### src/rtl/m_watch_gen.sv
// m_watch_gen: BCD real-time clock (24 h or 12 h) with a seconds view and digit-wise time setting.
// Build macro WATCH_BLINK_EN blinks the digit under edit while in SET.
module m_watch_gen #(
  parameter int unsigned CLK_HZ  = 50_000_000,
  parameter int unsigned TICK_HZ = 100,
  parameter int unsigned HOUR_24 = 1
) (
  input  logic       clk,
  input  logic       rst_n,
  input  logic       key_first_1,
  input  logic       key_first_2,
  input  logic       key_long_1,
  input  logic       key_long_2,
  output logic       next_mod,
  output logic [3:0] Hex_0,
  output logic [3:0] Hex_1,
  output logic [3:0] Hex_2,
  output logic [3:0] Hex_3,
  output logic       pm,
  output logic       setting,
  output logic [1:0] digit_sel
);

  localparam int unsigned   DIV       = CLK_HZ / TICK_HZ;
  localparam int unsigned   PW        = (DIV > 1) ? $clog2(DIV) : 1;
  localparam logic [PW-1:0] PRE_MAX   = PW'(DIV - 1);
  localparam bit            SUB_UNITS = (TICK_HZ != 10);
  localparam bit            H24       = (HOUR_24 != 0);

  typedef enum logic [1:0] {RUN, SEC_VIEW, SET} state_t;
  state_t state, state_nx;

  logic [PW-1:0] presc;
  logic [3:0]    sub_t, sub_u, sec_t, sec_u, min_t, min_u, hr_t, hr_u;
  logic          pm_r;
  logic [1:0]    sel;
  logic          go_next, go_set, commit, inc, adv;
  logic          running, tick, sub_wrap, sec_wrap, min_wrap;
  logic [7:0]    hr12_next, hr_carry;
  logic [15:0]   disp;

  function automatic logic [3:0] bcd_inc(input logic [3:0] d, input logic [3:0] lim);
    return (d == lim) ? 4'd0 : d + 4'd1;
  endfunction

  always_ff @(posedge clk or negedge rst_n) begin
    if (!rst_n) state <= RUN;
    else        state <= state_nx;
  end

  always_comb begin
    state_nx = state;
    go_next  = 1'b0;
    go_set   = 1'b0;
    commit   = 1'b0;
    inc      = 1'b0;
    adv      = 1'b0;
    case (state)
      RUN: begin
        if (key_long_1)       go_next = 1'b1;
        else if (key_first_1) begin
          state_nx = SET;
          go_set   = 1'b1;
        end
        else if (key_long_2)  state_nx = SEC_VIEW;
      end
      SEC_VIEW: if (!key_long_2) state_nx = RUN;
      SET: begin
        if (key_long_1) begin
          commit   = 1'b1;
          state_nx = RUN;
        end else begin
          inc = key_first_2;
          adv = key_first_1;
        end
      end
      default: state_nx = RUN;
    endcase
  end

  assign running  = (state != SET);
  assign tick     = running && (presc == PRE_MAX);
  assign sub_wrap = tick && (sub_t == 4'd9) && (!SUB_UNITS || sub_u == 4'd9);
  assign sec_wrap = sub_wrap && (sec_t == 4'd5) && (sec_u == 4'd9);
  assign min_wrap = sec_wrap && (min_t == 4'd5) && (min_u == 4'd9);

  // 12 h hour sequence 12,01..11 shared by the carry chain and the SET hour key
  always_comb begin
    if ({hr_t, hr_u} == 8'h12)  hr12_next = 8'h01;
    else if (hr_u == 4'd9)      hr12_next = {hr_t + 4'd1, 4'd0};
    else                        hr12_next = {hr_t, hr_u + 4'd1};
    if (!H24)                   hr_carry  = hr12_next;
    else if ({hr_t, hr_u} == 8'h23) hr_carry = 8'h00;
    else if (hr_u == 4'd9)      hr_carry  = {hr_t + 4'd1, 4'd0};
    else                        hr_carry  = {hr_t, hr_u + 4'd1};
  end

  always_ff @(posedge clk or negedge rst_n) begin
    if (!rst_n) begin
      presc    <= '0;
      sub_t    <= '0;
      sub_u    <= '0;
      sec_t    <= '0;
      sec_u    <= '0;
      min_t    <= '0;
      min_u    <= '0;
      hr_t     <= H24 ? 4'd0 : 4'd1;
      hr_u     <= H24 ? 4'd0 : 4'd2;
      pm_r     <= 1'b0;
      sel      <= '0;
      next_mod <= 1'b0;
    end else begin
      next_mod <= go_next;
      presc    <= (tick || !running) ? '0 : presc + 1'b1;
      if (go_set)   sel <= '0;
      else if (adv) sel <= sel + 2'd1;
      if (commit) begin
        sub_t <= '0;
        sub_u <= '0;
        sec_t <= '0;
        sec_u <= '0;
      end else if (tick) begin
        if (SUB_UNITS) begin
          sub_u <= bcd_inc(sub_u, 4'd9);
          if (sub_u == 4'd9) sub_t <= bcd_inc(sub_t, 4'd9);
        end else begin
          sub_t <= bcd_inc(sub_t, 4'd9);
        end
        if (sub_wrap) begin
          sec_u <= bcd_inc(sec_u, 4'd9);
          if (sec_u == 4'd9) sec_t <= bcd_inc(sec_t, 4'd5);
        end
        if (sec_wrap) begin
          min_u <= bcd_inc(min_u, 4'd9);
          if (min_u == 4'd9) min_t <= bcd_inc(min_t, 4'd5);
        end
        if (min_wrap) begin
          {hr_t, hr_u} <= hr_carry;
          if (!H24 && {hr_t, hr_u} == 8'h11) pm_r <= ~pm_r;
        end
      end else if (inc) begin
        case (sel)
          2'd0: min_u <= bcd_inc(min_u, 4'd9);
          2'd1: min_t <= bcd_inc(min_t, 4'd5);
          2'd2: begin
            if (H24) hr_u <= bcd_inc(hr_u, (hr_t == 4'd2) ? 4'd3 : 4'd9);
            else     {hr_t, hr_u} <= hr12_next;
          end
          default: begin
            // Moving hour tens to 2 clamps an out-of-range units digit in the same edge
            if (H24) begin
              hr_t <= bcd_inc(hr_t, 4'd2);
              if (hr_t == 4'd1 && hr_u > 4'd3) hr_u <= '0;
            end else begin
              pm_r <= ~pm_r;
            end
          end
        endcase
      end
    end
  end

`ifdef WATCH_BLINK_EN
  logic [PW-1:0] ph_pre;
  logic [3:0]    ph_t, ph_u;
  logic          ph_tick, blank;

  assign ph_tick = (ph_pre == PRE_MAX);
  assign blank   = (ph_t >= 4'd5);

  always_ff @(posedge clk or negedge rst_n) begin
    if (!rst_n) begin
      ph_pre <= '0;
      ph_t   <= '0;
      ph_u   <= '0;
    end else if (inc) begin
      ph_pre <= '0;
      ph_t   <= '0;
      ph_u   <= '0;
    end else begin
      ph_pre <= ph_tick ? '0 : ph_pre + 1'b1;
      if (ph_tick) begin
        if (SUB_UNITS) begin
          ph_u <= bcd_inc(ph_u, 4'd9);
          if (ph_u == 4'd9) ph_t <= bcd_inc(ph_t, 4'd9);
        end else begin
          ph_t <= bcd_inc(ph_t, 4'd9);
        end
      end
    end
  end
`endif

  always_comb begin
    disp = (state == SEC_VIEW) ? {sec_t, sec_u, sub_t, sub_u} : {hr_t, hr_u, min_t, min_u};
`ifdef WATCH_BLINK_EN
    if (state == SET && blank) disp[{sel, 2'b00} +: 4] = 4'hF;
`endif
  end

  always_ff @(posedge clk or negedge rst_n) begin
    if (!rst_n) {Hex_3, Hex_2, Hex_1, Hex_0} <= '0;
    else        {Hex_3, Hex_2, Hex_1, Hex_0} <= disp;
  end

  assign pm        = H24 ? 1'b0 : pm_r;
  assign setting   = (state == SET);
  assign digit_sel = sel;

endmodule

### config.mk
export PLATFORM = asap7
export DESIGN_NAME = m_watch_gen
export DESIGN_NICKNAME = d
export VERILOG_FILES = /design/src/rtl/m_watch_gen.sv
export SDC_FILE = /design/constraint.sdc
export NUM_CORES = 1
export LEC_CHECK = 0
export ABC_AREA = 1
export BUFFER_PORTS_ARGS = -buffer_cell BUFx2_ASAP7_75t_R
export CAP_MARGIN = 15
export CORE_UTILIZATION = 55
export CORNER = BC
export CTS_CLUSTER_DIAMETER = 50
export DETAILED_ROUTE_END_ITERATION = 16
export GPL_TIMING_DRIVEN = 0
export PLACE_DENSITY_LB_ADDON = 0.2
export RECOVER_POWER = 50
export SYNTH_ARGS = -nofsm -noshare
export SYNTH_HDL_FRONTEND = slang
export SYNTH_SLANG_ARGS = --single-unit
### constraint.sdc
# times in ps, capacitances in fF
create_clock -name clk -period 224 [get_ports clk]
set_input_delay 44.8 -clock clk [delete_from_list [all_inputs] [get_ports clk]]
set_output_delay 44.8 -clock clk [all_outputs]
set_load 1 [all_outputs]
==> report_table.html, run 1 <==
<table>
<tr><th>Metric</th><th>Value</th></tr>
<tr><th colspan="2">Global routing</th></tr>
<tr><td>Maximum number of pins on one net before global-route repair</td><td>73</td></tr>
<tr><td>Overflow left after global routing</td><td>0</td></tr>
<tr><td>Number of global-route vias before repair</td><td>4389</td></tr>
<tr><td>Wire length of the first global-routing pass</td><td>around 2000 um</td></tr>
<tr><td>All-layer global routing usage</td><td>between 8 and 9%</td></tr>
<tr><th colspan="2">Logic synthesis</th></tr>
<tr><td>Most used DFF post-synth</td><td>DFFASRHQNx1_ASAP7_75t_R</td></tr>
<tr><td>Most frequent cell after synthesis</td><td>NAND2x1_ASAP7_75t_R</td></tr>
<tr><td>Synthesized instance count</td><td>536</td></tr>
<tr><td>List of most frequent post-synthesis cells</td><td>88 x NAND2x1_ASAP7_75t_R, 83 x NOR2x1_ASAP7_75t_R, 80 x INVx1_ASAP7_75t_R</td></tr>
<tr><td>Async set or reset register ratio after synthesis</td><td>100%</td></tr>
<tr><td>Library cell with the largest summed area after synthesis</td><td>DFFASRHQNx1_ASAP7_75t_R</td></tr>
<tr><td>Register bit total from synthesis</td><td>72</td></tr>
<tr><td>Number of unique standard cell types used by synthesis</td><td>34</td></tr>
<tr><td>Synth warnings</td><td>1</td></tr>
<tr><td>Avg Inst Size Synth</td><td>around 0.13 sq um</td></tr>
<tr><td>Seq/Total Area, Yosys</td><td>38.9%</td></tr>
<tr><td>Leading post-synthesis cells by cell area</td><td>DFFASRHQNx1_ASAP7_75t_R 39%, NAND2x1_ASAP7_75t_R 11%, NOR2x1_ASAP7_75t_R 10%, INVx1_ASAP7_75t_R 5.0%, OAI21x1_ASAP7_75t_R 4.0%</td></tr>
<tr><td>Post-synth top area share</td><td>between 30% and 40%</td></tr>
<tr><td>Netlist Area Pre-Place</td><td>around 70 sq um</td></tr>
<tr><th colspan="2">Layout</th></tr>
<tr><td>Number of diodes</td><td>0</td></tr>
<tr><td>Area growth from synthesis to layout</td><td>20.3%</td></tr>
<tr><td>Number of nets in the layout</td><td>between 600 and 700</td></tr>
<tr><td>Cell area after layout</td><td>approximately 84 sq um</td></tr>
<tr><td>Layout Utilization</td><td>between 60% and 70%</td></tr>
<tr><td>Fraction of layout instances using a drive strength above 1</td><td>about 27%</td></tr>
<tr><td>Final instance count without filler cells</td><td>just under 800</td></tr>
<tr><td>Filler cells</td><td>673</td></tr>
<tr><th colspan="2">Floorplan</th></tr>
<tr><td>Die span in y</td><td>approximately 13 um</td></tr>
<tr><td>Number of ports placed on the die boundary</td><td>27</td></tr>
<tr><td>Die Area</td><td>between 150 and 200 sq um</td></tr>
<tr><td>Initial cell density of the core</td><td>a little under three fifths</td></tr>
<tr><td>Die Span X</td><td>around 13 um</td></tr>
<tr><td>Cell Rows</td><td>41</td></tr>
<tr><td>Core region area</td><td>124 sq um</td></tr>
<tr><th colspan="2">Clocking</th></tr>
<tr><td>CTS buffer count</td><td>9</td></tr>
<tr><td>Clock network latency to the later pin of the worst-skew pair</td><td>around 47 ps</td></tr>
<tr><td>Clock sink count</td><td>72</td></tr>
<tr><td>Number of H-tree levels</td><td>3</td></tr>
<tr><td>Clock root cell</td><td>BUFx4_ASAP7_75t_R</td></tr>
<tr><td>CTS clk-pin slew, worst paths</td><td>roughly 17 ps</td></tr>
<tr><td>CTS max path bufs</td><td>2</td></tr>
<tr><td>CTS tree</td><td>done</td></tr>
<tr><th colspan="2">Setup path</th></tr>
<tr><td>Worst setup path category</td><td>flop to flop</td></tr>
<tr><td>CP startpoint kind</td><td>flop</td></tr>
<tr><td>List of cells traversed by the critical path</td><td>NOR2x2 &gt; NAND2x2 &gt; NOR2x2 &gt; NAND2x2 &gt; NOR2x2 &gt; NOR2x2 &gt; NOR2x2 &gt; NAND2x2 &gt; NAND2x2 &gt; NAND2x2</td></tr>
<tr><td>Kind of capture point of the worst setup path</td><td>flop</td></tr>
<tr><td>Maximum fanout encountered on the critical timing path</td><td>5</td></tr>
<tr><td>Crit-path slowest cell</td><td>DFFASRHQNx1_ASAP7_75t_R</td></tr>
<tr><td>Arrival time reported for the critical path endpoint</td><td>roughly 250 ps</td></tr>
<tr><td>Required time of the critical path</td><td>roughly 260 ps</td></tr>
<tr><td>Delay of the slowest cell on the worst path</td><td>around 52 ps</td></tr>
<tr><th colspan="2">Route</th></tr>
<tr><td>Wire length after detailed routing</td><td>around 1200 um</td></tr>
<tr><td>DRT antenna net count</td><td>0</td></tr>
<tr><td>Detail Route M3 WL</td><td>approximately 640 um</td></tr>
<tr><td>Count of vias placed by the detailed router</td><td>4789</td></tr>
<tr><td>Initial DRC count</td><td>approximately 120</td></tr>
<tr><td>M4 routed WL</td><td>~100 um</td></tr>
<tr><td>M2 Wirelength</td><td>457 um</td></tr>
<tr><td>Count of TritonRoute iterations in the first routing pass</td><td>3</td></tr>
<tr><td>DRC violation count after routing</td><td>0</td></tr>
<tr><td>Final routed wire length divided by cell count</td><td>around 1.6 um</td></tr>
<tr><td>Via-to-Cell Ratio</td><td>slightly above 6</td></tr>
<tr><th colspan="2">Power</th></tr>
<tr><td>Static leakage</td><td>roughly 48 nW</td></tr>
<tr><td>Pwr/cell area</td><td>roughly 18000 nW/um^2</td></tr>
<tr><td>Highest ir drop seen on vdd</td><td>10.2 mV</td></tr>
<tr><th colspan="2">STA</th></tr>
<tr><td>Setup repair after global routing missed its margin</td><td>true</td></tr>
<tr><td>Min Clock Period, post-route</td><td>221 ps</td></tr>
<tr><td>Fin Setup TNS</td><td>0 ps</td></tr>
<tr><td>Max-slew violations</td><td>0</td></tr>
<tr><td>Clock skew after layout</td><td>~3.2 ps</td></tr>
<tr><td>Highest attainable clock frequency</td><td>approximately 4500 MHz</td></tr>
<tr><td>Pin slew with the least headroom to its limit</td><td>260 ps</td></tr>
<tr><td>Final period util</td><td>between 90 and 100%</td></tr>
<tr><td>Hold Vio Cnt, Final</td><td>0</td></tr>
<tr><td>Slew HR</td><td>a little under a fifth</td></tr>
<tr><td>Number of failing setup endpoints in the final timing report</td><td>0</td></tr>
<tr><th colspan="2">Place</th></tr>
<tr><td>Placed Area</td><td>77.4 sq um</td></tr>
<tr><td>IO Port Bufs</td><td>25</td></tr>
<tr><td>Detailed placer's ending HPWL</td><td>between 800 and 900 um</td></tr>
<tr><td>Final RePlAce weighted congestion</td><td>roughly 0.6</td></tr>
<tr><td>Placed cell count</td><td>a little over 700</td></tr>
<tr><th colspan="2">Run status</th></tr>
<tr><td>Status</td><td>finished clean</td></tr>
<tr><th colspan="2">Flow run</th></tr>
<tr><td>Reported max-cap violation count</td><td>0</td></tr>
<tr><th colspan="2">Worst hold path</th></tr>
<tr><td>Type of the worst min-delay path</td><td>input port to flop</td></tr>
</table>
[final cells by class]
| class | instances | area [sq um] | area share, % |
|---|---|---|---|
| repair buffers | 71 | 6.02 | 7.14 |
| flip-flops and latches | 72 | 27.3 | 32.4 |
| clock inverters | 1 | 0.0729 | 0.0865 |
| well taps | 82 | 2.39 | 2.84 |
| inverters | 86 | 3.99 | 4.74 |
| multi-input cells | 364 | 38.4 | 45.5 |
| plain buffers | 12 | 1.08 | 1.28 |
| clock buffers | 15 | 1.88 | 2.23 |
| tie cells | 73 | 3.19 | 3.79 |
[layout by cell type (no fill, tap or decap), types with 3 or more instances in the layout]
cell	synthesis	final
AND2x2_ASAP7_75t_R	14	13
OAI21x1_ASAP7_75t_R	24	24
AND3x1_ASAP7_75t_R	21	21
AND4x1_ASAP7_75t_R	7	7
TIEHIx1_ASAP7_75t_R	1	72
AO21x1_ASAP7_75t_R	28	28
XNOR2x2_ASAP7_75t_R	4	4
NOR2x1_ASAP7_75t_R	83	81
XOR2x2_ASAP7_75t_R	15	15
INVx1_ASAP7_75t_R	80	77
INVx3_ASAP7_75t_R	2	3
NAND2x1_ASAP7_75t_R	88	81
BUFx3_ASAP7_75t_R	1	44
NAND2x2_ASAP7_75t_R	10	17
BUFx2_ASAP7_75t_R	9	35
NOR2x2_ASAP7_75t_R	9	11
NAND3x1_ASAP7_75t_R	17	17
DFFASRHQNx1_ASAP7_75t_R	72	72
INVx2_ASAP7_75t_R	3	5
BUFx4_ASAP7_75t_R	0	9
OA21x2_ASAP7_75t_R	14	14
BUFx6f_ASAP7_75t_R	0	5
AOI21x1_ASAP7_75t_R	17	17
[registers in the layout, indices dropped and copies added, names as in the netlist]
| name | cells |
|---|---|
| Hex_0 | 4 |
| Hex_1 | 4 |
| Hex_2 | 4 |
| Hex_3 | 4 |
| digit_sel | 2 |
| hr_t | 4 |
| hr_u | 4 |
| min_t | 4 |
| min_u | 4 |
| next_mod | 1 |
| presc | 19 |
| sec_t | 4 |
| sec_u | 4 |
| state | 2 |
| sub_t | 4 |
| sub_u | 4 |
[routing by layer]
metal / vias to the layer above / track usage (%) / share of wire (%)
M7: - / 0 / 0
M3: 239 / 18.1 / 52
M6: 0 / 0 / 0
M2: 2632 / 20.0 / 37
M1: 1892 / - / -
M4: 26 / 2.06 / 8.1
M5: 0 / 2.85 / 2.2
[cell families (layout without fill, tap and decap cells)]
logic type	count (synthesis)	count (layout)	synth area share, %
compound gates	86	86	12.9
xor+xnor	21	21	4.85
buf+inv	98	185	6.99
flops	72	72	38.9
other cells	2	73	0.125
simple gates	257	257	36.2
[final timing paths]
check	start	end	slack (ps)	depth (start not counted)
worst max register to register	presc[0]	sec_t[3]	3	10
worst min-delay path	key_long_2	state[0]	9	2
worst max-delay path	presc[0]	sec_t[3]	3	10
min in group asynchronous	rst_n	Hex_1[3]	34	1
max in group asynchronous	rst_n	presc[18]	130	1
worst min register to register	sub_t[0]	sub_t[0]	49	1
[power breakdown]
group / switching, W / internal, W / leakage, nW / total [W]
clock network: 0.000168 / 0.000209 / 1.58 / 0.000377
logic: 0.000300 / 0.000284 / 38.5 / 0.000585
registers: 0.0000853 / 0.000486 / 7.75 / 0.000571
total: 0.000553 / 0.000979 / 47.8 / 0.00153
[critical path: cells and delay by family, from the launching register on]
family,cells,cell delay (ps)
AND/OR/NAND/NOR,10,148
flip-flops,1,52
[what timing repair did]
| action | 4_1_cts | 5_1_grt |
|---|---|---|
| pin swaps | 10 | 21 |
| setup buffers | 23 | 23 |
| gates resized for setup | 3 | 16 |
| setup endpoints to repair | 39 | 35 |
| hold buffers | 0 | 0 |
[through the flow]
stage / total power [W] / hold slack (ps) / setup WS [ps]
floorplan: 0.00104 / 27.9 / -5.24
global placement: 0.00112 / 44.8 / -24.6
detailed placement: 0.00113 / 45.7 / -26.9
CTS: 0.00152 / 8.16 / -0.375
global route: 0.00159 / 6.18 / -2.87
finish: 0.00153 / 9.28 / 2.74
Power figures use the tool's default switching activity.
==> run 2, diff against run 1 <==
MAX_ROUTING_LAYER = M5   (was default)
==> run 2 against run 1 <==
Net effect: worst hold slack worse by 0.86 ps; critical path depth is 2 higher; clock skew is 0.63 ps higher; final area hardly changed; largest power group unchanged.
==> report_table.html, run 2 (same netlist as run 1, synthesis figures left out) <==
<table>
<tr><th>Metric</th><th>Value</th></tr>
<tr><th colspan="2">Floorplan</th></tr>
<tr><td>Core region area</td><td>124 sq um (unchanged)</td></tr>
<tr><td>Die Span X</td><td>13.3 um (unchanged)</td></tr>
<tr><td>Number of ports placed on the die boundary</td><td>27 (unchanged)</td></tr>
<tr><td>Cell Rows</td><td>41 (unchanged)</td></tr>
<tr><td>Die span in y</td><td>13.3 um (unchanged)</td></tr>
<tr><td>Initial cell density of the core</td><td>56.4% (unchanged)</td></tr>
<tr><td>Die Area</td><td>177 sq um (unchanged)</td></tr>
<tr><th colspan="2">Clocking</th></tr>
<tr><td>Clock root cell</td><td>BUFx4_ASAP7_75t_R</td></tr>
<tr><td>CTS max path bufs</td><td>2 (unchanged)</td></tr>
<tr><td>Number of H-tree levels</td><td>3 (unchanged)</td></tr>
<tr><td>Clock sink count</td><td>72 (unchanged)</td></tr>
<tr><td>CTS tree</td><td>done</td></tr>
<tr><td>CTS buffer count</td><td>9 (unchanged)</td></tr>
<tr><td>CTS clk-pin slew, worst paths</td><td>18 ps (about the same)</td></tr>
<tr><td>Clock network latency to the later pin of the worst-skew pair</td><td>48 ps (about the same)</td></tr>
<tr><th colspan="2">Global routing</th></tr>
<tr><td>Overflow left after global routing</td><td>0 (unchanged)</td></tr>
<tr><td>All-layer global routing usage</td><td>11.5% (+2.7 points)</td></tr>
<tr><td>GR Util M3</td><td>18.0% (-0.069 points)</td></tr>
<tr><td>Maximum number of pins on one net before global-route repair</td><td>73 (unchanged)</td></tr>
<tr><td>M2 usage in global routing</td><td>20.3% (+0.34 points)</td></tr>
<tr><td>Wire length of the first global-routing pass</td><td>2010 um (about the same)</td></tr>
<tr><td>M4 global-route usage</td><td>1.81% (-0.25 points)</td></tr>
<tr><td>Most used routing layer in global routing</td><td>M2</td></tr>
<tr><td>Number of global-route vias before repair</td><td>4398 (+0.21%)</td></tr>
<tr><th colspan="2">Layout</th></tr>
<tr><td>Largest register by flop count</td><td>presc</td></tr>
<tr><td>Area growth from synthesis to layout</td><td>20.4% (about the same)</td></tr>
<tr><td>Max reg flops</td><td>19 (unchanged)</td></tr>
<tr><td>Number of nets in the layout</td><td>696 (+0.14%)</td></tr>
<tr><td>Fraction of layout instances using a drive strength above 1</td><td>26.8% (-0.039 points)</td></tr>
<tr><td>Number of diodes</td><td>0 (unchanged)</td></tr>
<tr><td>Filler cells</td><td>672 (-0.15%)</td></tr>
<tr><td>Most used cells in the layout excluding fill and tap cells</td><td>81 x NOR2x1_ASAP7_75t_R, 81 x NAND2x1_ASAP7_75t_R, 78 x INVx1_ASAP7_75t_R, 72 x DFFASRHQNx1_ASAP7_75t_R, 72 x TIEHIx1_ASAP7_75t_R</td></tr>
<tr><th colspan="2">STA</th></tr>
<tr><td>Setup repair after global routing missed its margin</td><td>true</td></tr>
<tr><td>Pin slew with the least headroom to its limit</td><td>237 ps (-22.6 ps)</td></tr>
<tr><td>Slew HR</td><td>25.8% (+7.1 points)</td></tr>
<tr><td>Hold Vio Cnt, Final</td><td>0 (unchanged)</td></tr>
<tr><td>Max-slew violations</td><td>0 (unchanged)</td></tr>
<tr><td>Highest attainable clock frequency</td><td>4500 MHz (-0.49%)</td></tr>
<tr><td>Least setup slack across all paths after layout</td><td>1.66 ps (-1.08 ps)</td></tr>
<tr><td>Number of failing setup endpoints in the final timing report</td><td>0 (unchanged)</td></tr>
<tr><td>Clock skew after layout</td><td>3.84 ps (+0.634 ps)</td></tr>
<tr><td>Min Clock Period, post-route</td><td>222 ps (+1.08 ps)</td></tr>
<tr><td>Final period util</td><td>99.3% (+0.48 points)</td></tr>
<tr><th colspan="2">Route</th></tr>
<tr><td>Count of TritonRoute iterations in the first routing pass</td><td>4 (+1)</td></tr>
<tr><td>M2 Wirelength</td><td>474 um (+3.7%)</td></tr>
<tr><td>Detail Route M3 WL</td><td>648 um (+1.1%)</td></tr>
<tr><td>DRC violation count after routing</td><td>0 (unchanged)</td></tr>
<tr><td>Initial DRC count</td><td>127 (+2.4%)</td></tr>
<tr><td>Count of vias placed by the detailed router</td><td>4818 (+0.61%)</td></tr>
<tr><td>Via-to-Cell Ratio</td><td>6.20 (+0.48%)</td></tr>
<tr><td>DRT antenna net count</td><td>0 (unchanged)</td></tr>
<tr><td>Final routed wire length divided by cell count</td><td>1.59 um (+0.60%)</td></tr>
<tr><td>Wire length after detailed routing</td><td>1240 um (+0.73%)</td></tr>
<tr><td>M4 routed WL</td><td>86 um (-14%)</td></tr>
<tr><th colspan="2">Place</th></tr>
<tr><td>IO Port Bufs</td><td>25 (unchanged)</td></tr>
<tr><td>Pre-CTS setup slack</td><td>-27.1 ps (-0.154 ps)</td></tr>
<tr><td>Detailed placer's ending HPWL</td><td>895 um (unchanged)</td></tr>
<tr><td>Final RePlAce weighted congestion</td><td>0.620 (+6.0%)</td></tr>
<tr><th colspan="2">Setup path</th></tr>
<tr><td>Worst setup path category</td><td>flop to flop</td></tr>
<tr><td>Maximum fanout encountered on the critical timing path</td><td>5 (unchanged)</td></tr>
<tr><td>Arrival time reported for the critical path endpoint</td><td>256 ps (about the same)</td></tr>
<tr><td>Required time of the critical path</td><td>258 ps (about the same)</td></tr>
<tr><td>CP startpoint kind</td><td>flop</td></tr>
<tr><td>Kind of capture point of the worst setup path</td><td>flop</td></tr>
<tr><td>Flop-to-flop setup slack</td><td>2 ps (about the same)</td></tr>
<tr><th colspan="2">Power</th></tr>
<tr><td>Design Power</td><td>0.00153 W (about the same)</td></tr>
<tr><td>Pwr/cell area</td><td>18200 nW/um^2 (about the same)</td></tr>
<tr><td>Static leakage</td><td>47.9 nW (+0.29%)</td></tr>
<tr><td>Highest ir drop seen on vdd</td><td>10.2 mV (about the same)</td></tr>
<tr><th colspan="2">Worst hold path</th></tr>
<tr><td>Type of the worst min-delay path</td><td>input port to flop</td></tr>
<tr><th colspan="2">Flow run</th></tr>
<tr><td>Reported max-cap violation count</td><td>0 (unchanged)</td></tr>
<tr><th colspan="2">Run status</th></tr>
<tr><td>Status</td><td>finished clean</td></tr>
</table>
run 2: worst max-delay path, stage by stage, from the launching register on:
cell and delay [ps]:
DFFASRHQNx1_ASAP7_75t_R 44, BUFx6f_ASAP7_75t_R 18, INVx4_ASAP7_75t_R 7, NOR2x2_ASAP7_75t_R 8
NAND2x2_ASAP7_75t_R 12, NOR2x2_ASAP7_75t_R 10, NAND2x2_ASAP7_75t_R 12, NOR2x2_ASAP7_75t_R 15
NOR2x2_ASAP7_75t_R 21, NOR2x2_ASAP7_75t_R 15, NAND2x2_ASAP7_75t_R 19, NAND2x2_ASAP7_75t_R 10
NAND2x2_ASAP7_75t_R 8
run 2: worst paths after layout:
check	start	to	cells past startpoint
min reg2reg	sub_t[0]	sub_t[0]	1
max	presc[11]	sec_t[3]	12
min in group asynchronous	rst_n	Hex_1[2]	1
max reg2reg	presc[11]	sec_t[3]	12
max in group asynchronous	rst_n	presc[18]	1
min	key_long_2	state[0]	2
run 2: power breakdown:
| group | total [W] | internal (W) | switching [W] |
|---|---|---|---|
| Combinational | 0.000586 | 0.000285 | 0.000300 |
| Sequential | 0.000571 | 0.000486 | 0.0000854 |
| Clock | 0.000376 | 0.000209 | 0.000168 |
| Total | 0.00153 | 0.000980 | 0.000553 |
run 2: cell type report:
type | count | area [sq um] | share of cell area [%]
timing repair buffer | 72 | 6.11 | 7.24
tie | 73 | 3.19 | 3.78
multi-input combinational | 364 | 38.4 | 45.5
clock buffer | 15 | 1.88 | 2.23
buffer | 12 | 1.08 | 1.28
sequential | 72 | 27.3 | 32.3
tap | 82 | 2.39 | 2.83
clock inverter | 1 | 0.0729 | 0.0864
inverter | 86 | 3.98 | 4.72
run 2: per-layer routing:
| metal | share of wire, % | vias up |
|---|---|---|
| M1 | - | 1894 |
| M6 | 0 | 0 |
| M5 | 2.2 | 0 |
| M7 | 0 | - |
| M3 | 52 | 236 |
| M4 | 7.0 | 23 |
| M2 | 38 | 2665 |
run 2: per-stage QoR:
stage / hold WS, ps / cell area, sq um / util, % / cells / TNS (ps)
after detailed placement: 45.7 / 77.4 / 62.3 / 714 / -478
final: 8.42 / 84.4 / 67.9 / 777 / 0
after CTS: 8.13 / 81.7 / 65.7 / 754 / -0.688
after global routing: 6.37 / 84.4 / 67.9 / 777 / -18.6
after global placement: 44.8 / 77.4 / 62.3 / 714 / -418
after floorplan: 27.9 / 73.2 / - / 607 / -15.7
run 2: repair_timing:
item                       CTS  global route
pin swaps                   10            19
setup buffers               24            23
gates resized for setup      3            15
setup endpoints to repair   39            35
hold buffers                 0             0
hold endpoints to repair     0             0
==> run 3, diff against run 2 <==
CTS_BUF_LIST = BUFx16f_ASAP7_75t_R   (was default)
==> run 3 against run 2 <==
Net effect: maximum frequency increased by 0.98%; register-to-register slack improved by 2 ps; global-route usage about the same; die area did not move; cell count is 0.51% lower; critical path depth decreased by 4; first-iteration DRC count decreased by 40%; power up 14%; sequential power is 1% higher; largest power group is now clock.
==> report_table.html, run 3 (same netlist as run 1, synthesis figures left out) <==
<table>
<tr><th>Metric</th><th>Value</th></tr>
<tr><th colspan="2">STA</th></tr>
<tr><td>Slew HR</td><td>26.6% (+0.79 points)</td></tr>
<tr><td>Min Clock Period, post-route</td><td>220 ps (-2.17 ps)</td></tr>
<tr><td>Final period util</td><td>98.3% (-0.97 points)</td></tr>
<tr><td>Setup repair after global routing missed its margin</td><td>true</td></tr>
<tr><td>Pin slew with the least headroom to its limit</td><td>235 ps (-2.52 ps)</td></tr>
<tr><td>Clock skew after layout</td><td>3.28 ps (-0.559 ps)</td></tr>
<tr><td>Hold Vio Cnt, Final</td><td>0 (unchanged)</td></tr>
<tr><td>Least setup slack across all paths after layout</td><td>3.82 ps (+2.17 ps)</td></tr>
<tr><td>Number of failing setup endpoints in the final timing report</td><td>0 (unchanged)</td></tr>
<tr><td>Highest attainable clock frequency</td><td>4540 MHz (+0.98%)</td></tr>
<tr><td>Max-slew violations</td><td>0 (unchanged)</td></tr>
<tr><td>Fin Setup TNS</td><td>0 ps (unchanged)</td></tr>
<tr><th colspan="2">Route</th></tr>
<tr><td>Count of TritonRoute iterations in the first routing pass</td><td>4 (unchanged)</td></tr>
<tr><td>M2 Wirelength</td><td>473 um (-0.21%)</td></tr>
<tr><td>DRT antenna net count</td><td>0 (unchanged)</td></tr>
<tr><td>Count of vias placed by the detailed router</td><td>4743 (-1.6%)</td></tr>
<tr><td>Via-to-Cell Ratio</td><td>6.14 (-1.0%)</td></tr>
<tr><td>DRC violation count after routing</td><td>0 (unchanged)</td></tr>
<tr><td>M4 routed WL</td><td>84 um (-2.3%)</td></tr>
<tr><td>Initial DRC count</td><td>76 (-40%)</td></tr>
<tr><td>Detail Route M3 WL</td><td>646 um (-0.31%)</td></tr>
<tr><td>Wire length after detailed routing</td><td>1230 um (-0.65%)</td></tr>
<tr><td>Final routed wire length divided by cell count</td><td>1.59 um (-0.13%)</td></tr>
<tr><td>Top layer in use</td><td>M5</td></tr>
<tr><th colspan="2">Clocking</th></tr>
<tr><td>Clock root cell</td><td>BUFx16f_ASAP7_75t_R</td></tr>
<tr><td>CTS clk-pin slew, worst paths</td><td>9 ps (-9 ps)</td></tr>
<tr><td>Clock network latency to the later pin of the worst-skew pair</td><td>38 ps (-10 ps)</td></tr>
<tr><td>CTS hold repair buffers</td><td>0 (unchanged)</td></tr>
<tr><td>Clock sink count</td><td>72 (unchanged)</td></tr>
<tr><td>CTS buffer count</td><td>9 (unchanged)</td></tr>
<tr><td>CTS max path bufs</td><td>2 (unchanged)</td></tr>
<tr><td>Number of H-tree levels</td><td>3 (unchanged)</td></tr>
<tr><td>CTS tree</td><td>done</td></tr>
<tr><th colspan="2">Setup path</th></tr>
<tr><td>List of cells traversed by the critical path</td><td>NOR2x2 &gt; BUFx3 &gt; AND4x1 &gt; NAND3x1 &gt; INVx2 &gt; NAND2x1 &gt; NAND2x1 &gt; AND3x1</td></tr>
<tr><td>Worst path buffer plus inverter count</td><td>2 (unchanged)</td></tr>
<tr><td>Arrival time reported for the critical path endpoint</td><td>242 ps (-14 ps)</td></tr>
<tr><td>Cell family with the largest share of critical-path delay</td><td>simple AND/OR/NAND/NOR gates</td></tr>
<tr><td>Required time of the critical path</td><td>246 ps (-12 ps)</td></tr>
<tr><td>CP startpoint kind</td><td>flop</td></tr>
<tr><td>Maximum fanout encountered on the critical timing path</td><td>6 (+1)</td></tr>
<tr><td>Kind of capture point of the worst setup path</td><td>flop</td></tr>
<tr><td>Delay of the slowest cell on the worst path</td><td>51 ps (+7 ps)</td></tr>
<tr><td>Number of stages on the worst setup path</td><td>8 (-4)</td></tr>
<tr><td>Worst setup path category</td><td>flop to flop</td></tr>
<tr><td>Crit-path slowest cell</td><td>DFFASRHQNx1_ASAP7_75t_R</td></tr>
<tr><td>Critical Path Most Common Cell</td><td>NAND2x1_ASAP7_75t_R</td></tr>
<tr><td>R2R depth</td><td>8 (-4)</td></tr>
<tr><th colspan="2">Layout</th></tr>
<tr><td>Most used cells in the layout excluding fill and tap cells</td><td>85 x NAND2x1_ASAP7_75t_R, 82 x NOR2x1_ASAP7_75t_R, 75 x INVx1_ASAP7_75t_R, 72 x DFFASRHQNx1_ASAP7_75t_R, 72 x TIEHIx1_ASAP7_75t_R</td></tr>
<tr><td>Largest register by flop count</td><td>presc</td></tr>
<tr><td>Number of diodes</td><td>0 (unchanged)</td></tr>
<tr><td>Max reg flops</td><td>19 (unchanged)</td></tr>
<tr><td>Most common library cell in the layout ignoring fill and taps</td><td>NAND2x1_ASAP7_75t_R</td></tr>
<tr><td>Filler cells</td><td>674 (+0.30%)</td></tr>
<tr><td>Layout Utilization</td><td>68.6% (+0.72 points)</td></tr>
<tr><td>Number of nets in the layout</td><td>692 (-0.57%)</td></tr>
<tr><td>Fraction of layout instances using a drive strength above 1</td><td>26.0% (-0.71 points)</td></tr>
<tr><td>Area growth from synthesis to layout</td><td>21.7%</td></tr>
<tr><th colspan="2">Floorplan</th></tr>
<tr><td>Number of ports placed on the die boundary</td><td>27 (unchanged)</td></tr>
<tr><td>Core region area</td><td>124 sq um (unchanged)</td></tr>
<tr><td>Cell Rows</td><td>41 (unchanged)</td></tr>
<tr><td>Die Area</td><td>177 sq um (unchanged)</td></tr>
<tr><td>Die Span X</td><td>13.3 um (unchanged)</td></tr>
<tr><td>Die span in y</td><td>13.3 um (unchanged)</td></tr>
<tr><td>Initial cell density of the core</td><td>56.4% (unchanged)</td></tr>
<tr><th colspan="2">Power</th></tr>
<tr><td>Static leakage</td><td>48.9 nW (+2.0%)</td></tr>
<tr><td>Highest ir drop seen on vdd</td><td>12.3 mV (+21%)</td></tr>
<tr><td>Pwr/cell area</td><td>20400 nW/um^2 (+12%)</td></tr>
<tr><th colspan="2">Global routing</th></tr>
<tr><td>Number of global-route vias before repair</td><td>4428 (+0.68%)</td></tr>
<tr><td>Wire length of the first global-routing pass</td><td>2020 um (+0.50%)</td></tr>
<tr><td>Overflow left after global routing</td><td>0 (unchanged)</td></tr>
<tr><td>All-layer global routing usage</td><td>11.5% (about the same)</td></tr>
<tr><td>Maximum number of pins on one net before global-route repair</td><td>73 (unchanged)</td></tr>
<tr><th colspan="2">Worst hold path</th></tr>
<tr><td>Type of the worst min-delay path</td><td>input port to flop</td></tr>
<tr><td>Number of instances on the worst hold path</td><td>2 (unchanged)</td></tr>
<tr><th colspan="2">Place</th></tr>
<tr><td>Pre-CTS setup slack</td><td>-27.1 ps (unchanged)</td></tr>
<tr><td>IO Port Bufs</td><td>25 (unchanged)</td></tr>
<tr><td>Final RePlAce weighted congestion</td><td>0.620 (unchanged)</td></tr>
<tr><td>Detailed placer's ending HPWL</td><td>895 um (unchanged)</td></tr>
<tr><th colspan="2">Run status</th></tr>
<tr><td>Status</td><td>finished clean</td></tr>
<tr><th colspan="2">Flow run</th></tr>
<tr><td>Reported max-cap violation count</td><td>0 (unchanged)</td></tr>
</table>
run 3: path summary, 6_finish.rpt:
check / to / slack [ps] / startpoint
setup / recovery: presc[15] / 4 / presc[0]
hold / removal: state[0] / 21 / key_long_2
setup reg to reg: presc[15] / 4 / presc[0]
hold reg to reg: presc[16] / 45 / presc[16]
max in group asynchronous: presc[18] / 121 / rst_n
min in group asynchronous: Hex_1[1] / 57 / rst_n
run 3: final cells by class:
cell class | count | area, sq um | area share, %
multi-input cells | 364 | 38.1 | 44.7
flip-flops and latches | 72 | 27.3 | 32.0
repair buffers | 68 | 5.93 | 6.96
inverters | 86 | 4.02 | 4.72
tie cells | 73 | 3.19 | 3.74
clock buffers | 9 | 2.89 | 3.39
well taps | 82 | 2.39 | 2.80
plain buffers | 12 | 1.06 | 1.25
clock inverters | 7 | 0.394 | 0.462
run 3: per-layer routing:
| layer | vias up | GRT usage, % |
|---|---|---|
| M7 | - | - |
| M6 | 0 | - |
| M5 | 0 | 2.76 |
| M4 | 24 | 1.90 |
| M3 | 206 | 18.3 |
| M2 | 2627 | 20.0 |
| M1 | 1886 | - |
run 3: metrics by stage:
stage | hold slack [ps] | area (sq um) | cells | total power, W
4_1_cts | 19.5 | 83.4 | 757 | 0.00173
3_5_place_dp | 45.7 | 77.4 | 714 | 0.00113
3_3_place_gp | 44.8 | 77.4 | 714 | 0.00112
6_report | 21.3 | 85.3 | 773 | 0.00174
2_1_floorplan | 27.9 | 73.2 | 607 | 0.00104
5_1_grt | 19.7 | 85.3 | 773 | 0.00180
run 3: what timing repair did:
action / CTS / global route
pin swaps: 13 / 14
gates cloned: 0 / 0
resized for setup: 6 / 14
setup buffers: 27 / 16
endpoints found under the setup margin: 39 / 32
run 3: where the power goes:
group	internal [W]	total (W)	switching [W]
registers	0.000490	0.000577	0.0000870
logic	0.000281	0.000578	0.000298
clock network	0.000373	0.000586	0.000213
total	0.00114	0.00174	0.000597
